[config.mk]
export PLATFORM = ihp-sg13g2
export DESIGN_NAME = lsu_ctrl
export DESIGN_NICKNAME = d
export VERILOG_FILES = /design/src/rtl/lsu_ctrl.sv
export SDC_FILE = /design/constraint.sdc
export NUM_CORES = 1
export LEC_CHECK = 0
export ABC_AREA = 1
export BUFFER_PORTS_ARGS = -buffer_cell sg13g2_buf_1
export CORE_ASPECT_RATIO = 1.1
export CORE_UTILIZATION = 23
export DETAILED_ROUTE_END_ITERATION = 6
export PLACE_DENSITY_LB_ADDON = 0.3
export SYNTH_ARGS = -nofsm -noshare
export SYNTH_HDL_FRONTEND = slang
export SYNTH_SLANG_ARGS = --single-unit
[constraint.sdc]
create_clock -name clk_i -period 0.92 [get_ports clk_i]
set_input_delay 0.092 -clock clk_i [delete_from_list [all_inputs] [get_ports clk_i]]
set_output_delay 0.092 -clock clk_i [all_outputs]
set_load 0.01 [all_outputs]
[src/rtl/lsu_ctrl.sv]
// lsu_ctrl: load/store unit controller between the core pipeline and a
// single-ported word memory. One access in flight at a time; sub-word
// stores are replicated across lanes, sub-word loads are extracted and
// sign/zero-extended on return.
//
// state | meaning
// IDLE  | waiting for a core request; decode and alignment check
// BUSY  | memory request outstanding, fields held constant until ready
// DONE  | load data presented, pipeline released for one cycle
module lsu_ctrl (
    input  logic        clk_i,
    input  logic        rst_ni,
    input  logic        core_req_i,
    input  logic        core_we_i,
    input  logic [2:0]  core_size_i,
    input  logic [31:0] core_addr_i,
    input  logic [31:0] core_wd_i,
    output logic [31:0] core_rd_o,
    output logic        core_stall_o,
    output logic        core_misalign_o,
    output logic        mem_req_o,
    output logic        mem_we_o,
    output logic [3:0]  mem_be_o,
    output logic [31:0] mem_addr_o,
    output logic [31:0] mem_wd_o,
    input  logic [31:0] mem_rd_i,
    input  logic        mem_ready_i
);

    typedef enum logic [1:0] {
        IDLE = 2'd0,
        BUSY = 2'd1,
        DONE = 2'd2
    } state_t;

    localparam logic [2:0] LDST_B  = 3'd0;
    localparam logic [2:0] LDST_H  = 3'd1;
    localparam logic [2:0] LDST_W  = 3'd2;
    localparam logic [2:0] LDST_BU = 3'd4;
    localparam logic [2:0] LDST_HU = 3'd5;

    state_t      state_q;
    logic [2:0]  size_q;
    logic [1:0]  off_q;
    logic        we_q;
    logic [3:0]  be_q;
    logic [31:0] addr_q;
    logic [31:0] wd_q;
    logic [31:0] rd_q;

    logic        req_bad;
    logic [3:0]  be_next;
    logic [31:0] wd_next;
    logic [31:0] rd_ext;

    // Request decode: illegal sizes, stores of unsigned widths and misalignment all reject.
    always_comb begin
        req_bad = 1'b0;
        be_next = 4'b0000;
        wd_next = core_wd_i;
        case (core_size_i)
            LDST_B, LDST_BU: begin
                req_bad = core_we_i && (core_size_i == LDST_BU);
                be_next = 4'b0001 << core_addr_i[1:0];
                wd_next = {4{core_wd_i[7:0]}};
            end
            LDST_H, LDST_HU: begin
                req_bad = core_addr_i[0] || (core_we_i && (core_size_i == LDST_HU));
                be_next = 4'b0011 << core_addr_i[1:0];
                wd_next = {2{core_wd_i[15:0]}};
            end
            LDST_W: begin
                req_bad = (core_addr_i[1:0] != 2'b00);
                be_next = 4'b1111;
                wd_next = core_wd_i;
            end
            default: req_bad = 1'b1;
        endcase
    end

    // Load extraction from the returned word using the latched size and offset.
    always_comb begin
        logic [7:0]  byte_sel;
        logic [15:0] half_sel;
        byte_sel = mem_rd_i[8*off_q +: 8];
        half_sel = off_q[1] ? mem_rd_i[31:16] : mem_rd_i[15:0];
        case (size_q)
            LDST_B:  rd_ext = {{24{byte_sel[7]}}, byte_sel};
            LDST_BU: rd_ext = {24'h0, byte_sel};
            LDST_H:  rd_ext = {{16{half_sel[15]}}, half_sel};
            LDST_HU: rd_ext = {16'h0, half_sel};
            default: rd_ext = mem_rd_i;
        endcase
    end

    // Sequencer: latch the access in IDLE, hold it through BUSY, release in DONE.
    always_ff @(posedge clk_i or negedge rst_ni) begin
        if (!rst_ni) begin
            state_q <= IDLE;
            size_q  <= 3'd0;
            off_q   <= 2'd0;
            we_q    <= 1'b0;
            be_q    <= 4'b0000;
            addr_q  <= 32'h0;
            wd_q    <= 32'h0;
            rd_q    <= 32'h0;
        end else begin
            case (state_q)
                IDLE: begin
                    if (core_req_i && !req_bad) begin
                        size_q  <= core_size_i;
                        off_q   <= core_addr_i[1:0];
                        we_q    <= core_we_i;
                        be_q    <= be_next;
                        addr_q  <= {core_addr_i[31:2], 2'b00};
                        wd_q    <= wd_next;
                        state_q <= BUSY;
                    end
                end
                BUSY: begin
                    if (mem_ready_i) begin
                        if (!we_q) begin
                            rd_q <= rd_ext;
                        end
                        state_q <= DONE;
                    end
                end
                DONE: state_q <= IDLE;
                default: state_q <= IDLE;
            endcase
        end
    end

    // Core-facing handshake: stall goes high the same cycle a legal request is seen.
    always_comb begin
        core_stall_o    = (state_q == BUSY) ||
                          ((state_q == IDLE) && core_req_i && !req_bad);
        core_misalign_o = (state_q == IDLE) && core_req_i && req_bad;
    end

    assign mem_req_o  = (state_q == BUSY);
    assign mem_we_o   = we_q;
    assign mem_be_o   = be_q;
    assign mem_addr_o = addr_q;
    assign mem_wd_o   = wd_q;
    assign core_rd_o  = rd_q;

endmodule
# --- Yosys cells after proc, flatten, opt, wreduce, memory -nomap -nowiden ---
# Cells that the tools add are included.
# W data, S select, Z words.
classes:
  n_shift: 3
  n_mux: 8
  reduce_logical: 18
  bitwise: 1
  eq_ne: 10
op_table:
  columns: ["op", "n"]
  rows:
  - ["$pmux W32 S4", 1]
  - ["$pmux W32 S2", 1]
  - ["$shiftx A32 B6 Y8", 1]
  - ["$mux W16", 1]
  - ["$eq A3 B3 Y1 const B", 4]
  - ["$pmux W4 S3", 1]
  - ["$eq A3 B1 Y1 const B", 2]
  - ["$logic_and A1 B1 Y1", 6]
  - ["$logic_not A3 Y1", 2]
  - ["$mux W2", 2]
  - ["$pmux W2 S2", 1]
  - ["$reduce_and A2 Y1", 2]
  - ["$reduce_or A2 Y1", 2]
  - ["$shl A1 B2 Y4 const A", 1]
  - ["$shl A2 B2 Y4 const A", 1]
  - ["$eq A3 B2 Y1 const B", 1]
  - ["$pmux W1 S3", 1]
  - ["$reduce_and A3 Y1", 1]
  - ["$eq A2 B1 Y1 const B", 1]
  - ["$logic_not A2 Y1", 1]
  - ["$logic_or A1 B1 Y1", 2]
  - ["$ne A2 B1 Y1 const B", 1]
  - ["$ne A2 B2 Y1 const B", 1]
  - ["$reduce_bool A2 Y1", 1]
  - ["2 further kinds", 2]
word_totals:
  out_inout_bits: 104
  elab_cells: 48
  regBits: 106
  input_bits: 104

# --- Depth between registers and ports, before layout ---
# Gate-level depths: netlist of run 1.
logic_depth:
  word_depth: 8
  mapped_depth: 9
  depth_no_buf: 7

# --- Least setup slack after synthesis of run 1 ---
# OpenSTA, ideal clock, no wires.
synth_path:
  path_kind: "reg-to-reg"
  startpoint: "register size_q[0]"
  endpoint: "register rd_q[22] (netlist: core_rd_o[22])"
  path_slack_ns: -0.061
  period_less_slack_ns: 0.981
  path_stages_with_launch: 8
  setup_time_ns: 0.121
  path_buffers: 2
  t_arrival_ns: 0.860
  required_ns: 0.799
  path_cell_list: "dfrbpq_1 nor2b_1 buf_2 nand3_1 nor2_2 buf_2 nor3_1 nor2b_1"
synth_between:
  elab_chain_len: 2
  word_cells_on_any_way: 5
  cone_classes: "eq/ne: 3; mux: 1; reduce/logical: 1"
synth_rtl:
  columns: ["element", "line_no", "source"]
  rows:
  - ["start: declaration", "43", "logic [2:0] size_q;"]
  - ["start signal: assignment", "111", "size_q <= core_size_i;"]
  - ["$eq A3 B3 Y1, or another cell as far along", "87", "case (size_q)"]
  - ["$pmux W32 S4 *", "87", null]
  - ["end signal: assignment", "123", "rd_q <= rd_ext;"]
  - ["end: declaration", "49", "logic [31:0] rd_q;"]
# Mark *: on every way between the ends. The rest lies on a longest branch, timed or not.
# A chain may end at the register's enable or synchronous reset.

# --- Worst setup path after layout of run 1 ---
layout_path:
  startpoint: "register state_q[0]"
  endpoint: "output core_stall_o"
layout_between:
  elab_chain_len: 4
  word_cells_on_any_way: 5
  cone_classes: "eq/ne: 1; reduce/logical: 4"
layout_rtl:
  columns: ["element", "line_no", "source"]
  rows:
  - ["start: declaration", "42", "state_t state_q;"]
  - ["start signal: assignment", "99", "state_q <= IDLE;"]
  - ["start signal: assignment", "117", "state_q <= BUSY;"]
  - ["start signal: assignment", "125", "state_q <= DONE;"]
  - ["$logic_not A2 Y1", "137", "((state_q == IDLE) && core_req_i && !req_bad);"]
  - ["$logic_and A1 B1 Y1 (2 in a row)", "137", null]
  - ["$logic_or A1 B1 Y1 *", "136", "core_stall_o = (state_q == BUSY) ||"]
  - ["end: declaration", "19", "output logic core_stall_o,"]
# Marks and branches as above.

==> impl_metrics.csv, run 1 <==
group,metric,value,unit
layout,syn_to_final_growth,55.7,%
detailed_routing,drt-vias-per-instance,5.09,
die,io_pins,208,
clocking,cts.reportedPaths.clkPinSlew,30,ps
timing,rsz0062_at_grt,"true",
detailed_routing,wl,27100,um
die,tap_cells,0,
worst_setup_path,path_class,"flip-flop to output pin",
logic_synthesis,netlist_top_cells_area,"dfrbpq_1, o21ai_1, nand2_1, inv_1, nor3_1",
worst_setup_path,critPathCaptureType,"output pin",
worst_setup_path,path_max_fanout,2,
die,start_util,23.3,%
global_route,overflow,0,
clocking,htreeDepth,4,
timing,fin_crit_sh,123,%
timing,setup_viol,107,
die,die_h,249,um
timing,whs,19.9,ps
detailed_routing,avgRoutedWirePerCell,25.7,um
die,die-width,230,um
clocking,cts_root_buf,"buf_8",
timing,worst_pin_slew,270,ps
placement,place_ws,-211,ps
placement,gp_routability_congestion,0.570,
logic_synthesis,synth_ff_type,"dfrbpq_1",
die,core-area,41000,sq um
clocking,cts_tree,"done",
hold_path,hold_class,"input port to flip-flop",
outcome,violations,"max-fanout violations, negative setup slack",
layout,final_nets,1154,
logic_synthesis,synth_top_area_share,54.2,%
die,row_count,56,
logic_synthesis,seq_area_frac_synth,54.2,%
hold_path,worstHoldStart,"core_wd_i[18]",
worst_setup_path,reg2reg_from,"state_q[0]",
layout,num-fill-cells,2666,
detailed_routing,antenna_left,0,
global_route,grt_antenna_before_repair,0,
detailed_routing,drc,0,
timing,clock_skew,3.00,ps
global_route,grt_usage,6.16,%
timing,slew_headroom,89.2,%
timing,setup_ws,-214,ps
logic_synthesis,syn_inst,650,
timing,finalHoldViolations,0,
placement,place_inst,967,
placement,portBuffers,205,
layout,fin_cells,1054,
power,vdd.ir_drop.worst,14400,uV
global_route,grt_pass1_wl,40000,um
worst_setup_path,r2r_setup_slack,-200,ps
logic_synthesis,syn_area,9580,sq um
clocking,cts_made_buffers,17,
hold_path,hold_path_depth,3,
timing,timing.fmax,0.882,GHz
layout,drive_gt1_share,15.1,%
worst_setup_path,arrival,1040,ps
flow_run,drv_cap,0,
worst_setup_path,crit_required,830,ps
global_route,grt_start_max_net_pins,17,
logic_synthesis,synth_area_leader_cell,"dfrbpq_1",
logic_synthesis,synth-seq-cells,106,
outcome,status,"complete, but fails checks",
worst_setup_path,r2r_cells,9,
global_route,grt_pass1_vias,5822,
logic_synthesis,yosysUniqueCellTypes,21,
power,power.density,1160,nW/um^2
detailed_routing,first_pass_iters,4,
clocking,cts.sinks,106,
hold_path,min_to,"mem_wd_o[18]",
logic_synthesis,syn_avg_cell_area,14.7,sq um
clocking,cts_buffer_depth,2,
detailed_routing,detail_route.iter0.violations,182,
worst_setup_path,reg2reg_to,"off_q[0]",
placement,hpwl,21900,um
timing,drv_fanout,1,
clocking,clk_latency,300,ps
power,p_leak,1.74,uW
detailed_routing,vias,5362,
die,die_area,57200,sq um
timing,slew_violations,0,
timing,period_needed,1130,ps
power,power,17300,uW
worst_setup_path,cp-start-kind,"flip-flop",
layout,insertedDiodeCount,0,
logic_synthesis,synth_warnings,1,
-- critical path, cell delays in order (launching register included) --
cell      delay (ps)
dfrbpq_2         180
nor3_2           110
buf_2            120
nand2_2           70
buf_8             90
buf_16            70
nand2_2           30
buf_8             70
-- worst max path at each step --
stage                          start              to  slack [ps]  cells after the start
after global placement    state_q[0]  mem_addr_o[21]        -200                      7
after detailed placement  state_q[0]  mem_addr_o[16]        -210                      7
after floorplan            size_q[0]   core_rd_o[22]         -40                      7
after global routing      state_q[0]    core_stall_o        -330                      7
after CTS                 state_q[1]    core_stall_o        -280                      7
final                     state_q[0]    core_stall_o        -210                      7
-- per-layer routing --
metal,vias up,GRT usage (%),part of all wire [%],wire length (um)
Metal1,2931,-,-,-
Metal2,2368,14.1,51,13800
Metal3,61,10.8,48,12900
Metal4,2,0,1.4,381
Metal5,-,0,0.030,8
-- report_power, final --
part           internal [uW]  switching, uW
Sequential              8280            567
Combinational           2220           2230
Clock                   2620           1400
-- what timing repair did --
item | CTS | global route
resized for setup | 92 | 22
endpoints found under the hold margin | 45 | 0
hold buffers | 45 | 0
setup buffers | 15 | 6
endpoints found under the setup margin | 108 | 107
pin swaps | 18 | 10
-- cell type report --
| type | instances | area (sq um) | share of cell area, % |
|---|---|---|---|
| sequential | 106 | 5200 | 34.9 |
| timing repair buffer | 417 | 4690 | 31.4 |
| multi-input combinational | 405 | 3640 | 24.4 |
| clock buffer | 17 | 749 | 5.02 |
| inverter | 101 | 593 | 3.98 |
| clock inverter | 6 | 32.7 | 0.219 |
| tie | 2 | 14.5 | 0.0973 |
-- cell usage in the layout (no fill, tap or decap), types with 2 or more instances in the layout --
cell,n
nor2b_2,6
buf_4,18
nor3_1,9
nor3_2,24
nor2_1,27
buf_16,29
nand2b_1,25
inv_1,102
buf_8,37
dlygate4sd3_1,45
nor2b_1,23
inv_4,2
o21ai_1,117
nor2_2,7
nand2_2,3
dfrbpq_1,101
tielo,2
a21oi_2,3
dfrbpq_2,5
buf_2,22
buf_1,283
nand3_1,5
a21oi_1,22
and2_1,3
inv_2,2
nand2_1,126
a22oi_1,5
-- cell families (layout without fill, tap and decap cells) --
family	count (synthesis)	after routing	synth area share, %
AOI/OAI and AO/OA	147	147	14.0
buffers and inverters	138	541	10.1
DFF	106	106	54.2
and+or+nand+nor	258	258	21.6
other	1	2	0.0758
-- registers in the layout, indices dropped and copies added (netlist names) --
signal,flops
mem_wd_o,32
off_q,2
state_q,2
mem_we_o,1
size_q,3
mem_be_o,4
core_rd_o,32
mem_addr_o,30
-- cells in the mapped netlist (all sizes together), types with 3 or more instances --
cell and n:
a21oi 25, dfrbpq 106, buf 37, inv 101
nor2b 29, nand2b 25, nor2 34, nand2 129
nand3 5, and2 3, a22oi 5, nor3 33
o21ai 117
-- metrics by stage --
step | util, % | TNS (ps) | area [sq um]
2_1_floorplan | - | -421 | 9600
3_3_place_gp | 30.1 | -15920 | 12300
3_5_place_dp | 30.1 | -15230 | 12300
4_1_cts | 35.8 | -13990 | 14700
5_1_grt | 36.3 | -22820 | 14900
6_report | 36.3 | -12640 | 14900
No activity file was read; power rests on OpenSTA's default activity.
==> inputs of run 2 (changes only) <==
--- a/config.mk
+++ b/config.mk
@@ -6,7 +6,9 @@
 export NUM_CORES = 1
 export LEC_CHECK = 0
 export ABC_AREA = 1
-export BUFFER_PORTS_ARGS = -buffer_cell sg13g2_buf_1
+export BUFFER_PORTS_ARGS = -buffer_cell sg13g2_buf_4
+export CELL_PAD_IN_SITES_DETAIL_PLACEMENT = 1
+export CELL_PAD_IN_SITES_GLOBAL_PLACEMENT = 2
 export CORE_ASPECT_RATIO = 1.1
 export CORE_UTILIZATION = 23
 export DETAILED_ROUTE_END_ITERATION = 6
==> impl_metrics.csv, run 2 (synthesis gave the netlist of run 1 again) <==
group,metric,value,unit
clocking,cts_root_buf,"buf_8",
layout,layout_commonest_cell,"buf_4",
clocking,clk_latency,300,ps
timing,fin_crit_sh,126,%
global_route,metal2_usage,15.9,%
timing,slew_headroom,91.2,%
worst_setup_path,arrival,1070,ps
worst_setup_path,path_class,"flip-flop to output pin",
clocking,cts_buffer_depth,2,
clocking,cts.reportedPaths.clkPinSlew,30,ps
detailed_routing,avgRoutedWirePerCell,27.1,um
placement,gp_routability_congestion,0.552,
global_route,grt_antenna_before_repair,0,
timing,period_needed,1160,ps
die,io_pins,208,
timing,drv_fanout,1,
timing,timing.fmax,0.863,GHz
clocking,cts_made_buffers,17,
placement,hpwl,23300,um
flow_run,drv_cap,0,
detailed_routing,first_pass_iters,4,
layout,insertedDiodeCount,0,
layout,final_nets,1155,
worst_setup_path,crit_required,830,ps
detailed_routing,antenna_left,0,
timing,whs,30.7,ps
layout,fin_util,40.2,%
power,power,18600,uW
global_route,grtUsagemetal3,11.4,%
worst_setup_path,cp-start-kind,"flip-flop",
global_route,grt_pass1_vias,6132,
placement,portBuffers,205,
die,die_h,249,um
timing,clock_skew,9.18,ps
timing,slew_violations,0,
outcome,violations,"max-fanout violations, negative setup slack",
power,p_leak,1.60,uW
timing,setup_viol,105,
layout,syn_to_final_growth,72.5,%
outcome,status,"complete, but fails checks",
power,vdd.ir_drop.worst,9840,uV
clocking,htreeDepth,4,
global_route,use_metal4,0,%
detailed_routing,wl,28800,um
detailed_routing,drc,0,
layout,final_cell_mix,"buf_4, nand2_1, o21ai_1",
detailed_routing,vias,5313,
clocking,cts_tree,"done",
die,tap_cells,0,
die,row_count,56,
worst_setup_path,critPathCaptureType,"output pin",
detailed_routing,drt-vias-per-instance,4.99,
global_route,grt_busiest_layer,"Metal2",
die,start_util,23.3,%
timing,worst_pin_slew,222,ps
global_route,grt_pass1_wl,43300,um
hold_path,hold_class,"input port to flip-flop",
worst_setup_path,path_max_fanout,2,
die,core-area,41000,sq um
die,die_area,57200,sq um
power,power.density,1120,nW/um^2
global_route,overflow,0,
layout,drive_gt1_share,34.2,%
global_route,grt_start_max_net_pins,17,
clocking,cts.sinks,106,
global_route,grt_usage,6.73,%
timing,setup_ws,-238,ps
die,die-width,230,um
timing,finalHoldViolations,0,
detailed_routing,detail_route.iter0.violations,164,
timing,rsz0062_at_grt,"true",
[run 2: cell count changes in the layout (fill, tap and decap cells not counted), moves of 2 or more]
cell and delta:
buf_4 +200, buf_16 -2, nand2_2 +2, buf_2 +4, buf_8 +4, nand2_1 -2
inv_4 -2, buf_1 -206, dlygate4sd3_1 +10
[run 2: per-stage QoR]
stage          cell area (sq um)  setup TNS [ps]  setup WS, ps  std cells
6_report                   16500          -13790          -238       1064
5_1_grt                    16500          -21300          -330       1064
4_1_cts                    16200          -12730          -273       1057
3_5_place_dp               13700          -11650          -152        958
3_3_place_gp               13700           -8800          -117        958
2_1_floorplan               9600            -421         -41.1        651
[run 2: worst max-delay path, stage by stage (launching register included)]
cell      delay (ps)
dfrbpq_1         180
nor3_2           120
buf_2            120
nand2_2           70
buf_8            100
buf_16            70
nand2_2           40
buf_8             70
[run 2: path summary, 6_finish.rpt]
| path | slack, ps | cells after the start | end | start |
|---|---|---|---|---|
| min in group asynchronous | 50 | 1 | mem_wd_o[7] | rst_ni |
| max reg2reg | -210 | 9 | mem_addr_o[23] | state_q[1] |
| min | 30 | 3 | mem_wd_o[1] | core_wd_i[1] |
| min reg2reg | 290 | 2 | mem_addr_o[10] | mem_addr_o[10] |
| max | -240 | 7 | core_stall_o | state_q[1] |
| max in group asynchronous | 500 | 3 | size_q[1] | rst_ni |
[run 2: routing by layer]
| layer | wire length [um] | vias up |
|---|---|---|
| Metal5 | 0 | - |
| Metal4 | 47 | 0 |
| Metal3 | 13300 | 13 |
| Metal2 | 15400 | 2355 |
| Metal1 | - | 2945 |
[run 2: area by class of cell]
cell class,instances,area [sq um]
flip-flops and latches,106,5200
clock buffers,26,815
multi-input cells,405,3640
inverters,101,584
clock inverters,6,32.7
repair buffers,418,6230
fillers,2841,24500
tie cells,2,14.5
[run 2: where the power goes]
group          switching [uW]  internal (uW)
clock                    1440           2730
sequential                616           8280
combinational            2220           3290
[run 2: timing repair]
action	in CTS	in global routing
gates cloned	0	0
pin swaps	11	15
hold endpoints to repair	54	1
endpoints found under the setup margin	107	108
hold buffers	54	1
setup buffers	13	7
resized for setup	76	44
==> inputs of run 3 (changes only) <==
--- a/config.mk
+++ b/config.mk
@@ -6,12 +6,13 @@
 export NUM_CORES = 1
 export LEC_CHECK = 0
 export ABC_AREA = 1
-export BUFFER_PORTS_ARGS = -buffer_cell sg13g2_buf_4
+export CAP_MARGIN = 5
 export CELL_PAD_IN_SITES_DETAIL_PLACEMENT = 1
 export CELL_PAD_IN_SITES_GLOBAL_PLACEMENT = 2
 export CORE_ASPECT_RATIO = 1.1
 export CORE_UTILIZATION = 23
 export DETAILED_ROUTE_END_ITERATION = 6
+export DONT_BUFFER_PORTS = 1
 export PLACE_DENSITY_LB_ADDON = 0.3
 export SYNTH_ARGS = -nofsm -noshare
 export SYNTH_HDL_FRONTEND = slang
==> impl_metrics.csv, run 3 (synthesis gave the netlist of run 1 again) <==
group,metric,value,unit
worst_setup_path,r2r_setup_slack,-200,ps
clocking,cts.reportedPaths.clkPinSlew,30,ps
global_route,grt_antenna_before_repair,0,
detailed_routing,drc,0,
clocking,cts_root_buf,"buf_8",
detailed_routing,avgRoutedWirePerCell,33.4,um
detailed_routing,drt-vias-per-instance,5.68,
timing,setup_viol,108,
hold_path,hold_class,"input port to async pin",
timing,worst_pin_slew,214,ps
worst_setup_path,critPathCaptureType,"output pin",
detailed_routing,detail_route.iter0.violations,130,
layout,final_nets,931,
worst_setup_path,arrival,1040,ps
die,core-area,41000,sq um
worst_setup_path,reg2reg_from,"state_q[1]",
layout,drive_gt1_share,16.3,%
clocking,htreeDepth,4,
timing,rsz0062_at_grt,"true",
layout,fin_cells,840,
global_route,grt_pass1_wl,40600,um
placement,gp_routability_congestion,0.575,
timing,whs,-84.2,ps
timing,fin_crit_sh,123,%
worst_setup_path,r2r_cells,8,
timing,drv_fanout,2,
timing,period_needed,1130,ps
timing,clock_skew,3.27,ps
clocking,clk_latency,300,ps
detailed_routing,wl,28100,um
placement,hpwl,21200,um
worst_setup_path,path_max_fanout,2,
power,vdd.ir_drop.worst,13100,uV
detailed_routing,antenna_left,0,
worst_setup_path,cp-endpoint,"core_stall_o",
layout,insertedDiodeCount,0,
placement,place_ws,-247,ps
layout,layout_commonest_cell,"nand2_1",
die,start_util,23.3,%
worst_setup_path,cp-start-kind,"flip-flop",
outcome,status,"complete, but fails checks",
global_route,overflow,0,
layout,final_cell_mix,"nand2_1, o21ai_1, inv_1",
timing,timing.fmax,0.887,GHz
timing,finalHoldViolations,68,
placement,portBuffers,0,
clocking,cts.sinks,106,
die,die_h,249,um
global_route,grt_usage,6.39,%
global_route,grt_pass1_vias,5169,
placement,place_inst,717,
die,die-width,230,um
detailed_routing,vias,4767,
worst_setup_path,startpoint,"state_q[1]",
clocking,cts_made_buffers,17,
timing,slew_violations,0,
power,power.density,1240,nW/um^2
worst_setup_path,path_class,"flip-flop to output pin",
clocking,cts_tree,"done",
detailed_routing,first_pass_iters,4,
flow_run,drv_cap,0,
clocking,cts_buffer_depth,2,
die,tap_cells,0,
power,p_leak,1.77,uW
worst_setup_path,reg2reg_to,"mem_addr_o[28]",
outcome,violations,"negative hold slack, max-fanout violations, negative setup slack",
die,io_pins,208,
die,die_area,57200,sq um
global_route,grt_start_max_net_pins,107,
layout,syn_to_final_growth,40.1,%
timing,slew_headroom,91.5,%
die,row_count,56,
timing,setup_ws,-207,ps
worst_setup_path,crit_required,830,ps
==> run 3: cell count changes in the layout (fill, tap and decap cells not counted), moves of 2 or more <==
cell,delta
buf_4,-207
buf_8,-4
dlygate4sd3_1,+22
buf_2,-13
nor3_1,-4
buf_16,-2
buf_1,-20
nor3_2,+4
a21oi_1,+2
a21oi_2,-2
nand2_1,+2
inv_2,-2
nand2_2,-2
==> run 3: cell type report <==
cell class	count	area (sq um)
clock buffer	26	815
clock inverter	6	32.7
fill	2885	27600
inverter	101	570
multi-input combinational	405	3650
sequential	106	5200
tie	2	14.5
timing repair buffer	194	3140
==> run 3: report_power, final <==
group	internal, uW	switching, uW
sequential	8290	1180
combinational	1690	1350
clock	2740	1460
==> run 3: worst max-delay path, stage by stage (launching register included) <==
cell and delay, ps:
dfrbpq_2 190, nor3_2 130, buf_2 120, nand2_2 70
buf_8 100, buf_16 70, nand2_2 40
==> run 3: what timing repair did <==
action | CTS | global route
endpoints found under the setup margin | 107 | 108
gates resized for setup | 59 | 32
hold buffers | 76 | 2
setup buffers | 7 | 8
hold endpoints to repair | 107 | 35
pin swaps | 24 | 10
==> run 3: how the worst min path moves through the flow <==
| stage | from | end | depth (start not counted) |
|---|---|---|---|
| after CTS | rst_ni | mem_addr_o[21] | 0 |
| after floorplan | mem_ready_i | state_q[0] | 1 |
| after global placement | mem_ready_i | state_q[0] | 1 |
| after global routing | rst_ni | mem_wd_o[25] | 0 |
| after detailed placement | mem_ready_i | state_q[0] | 1 |
| final | rst_ni | mem_wd_o[25] | 0 |
==> run 3: layer usage <==
layer / wire length [um] / track usage, %
Metal4: 86 / 0
Metal2: 15600 / 16.0
Metal5: 0 / 0
Metal3: 12400 / 10.1
==> run 3: stage by stage <==
| stage | util [%] | TNS [ps] | hold slack, ps | total power [uW] | area [sq um] |
|---|---|---|---|---|---|
| finish | 32.7 | -15610 | -84.2 | 16700 | 13400 |
| CTS | 32.0 | -16940 | -102 | 16800 | 13100 |
| floorplan | - | -421 | 175 | 10600 | 9600 |
| global placement | 25.6 | -14410 | 179 | 11900 | 10500 |
| global route | 32.7 | -23600 | 1.00 | 17600 | 13400 |
| detailed placement | 25.6 | -16260 | 181 | 12000 | 10500 |
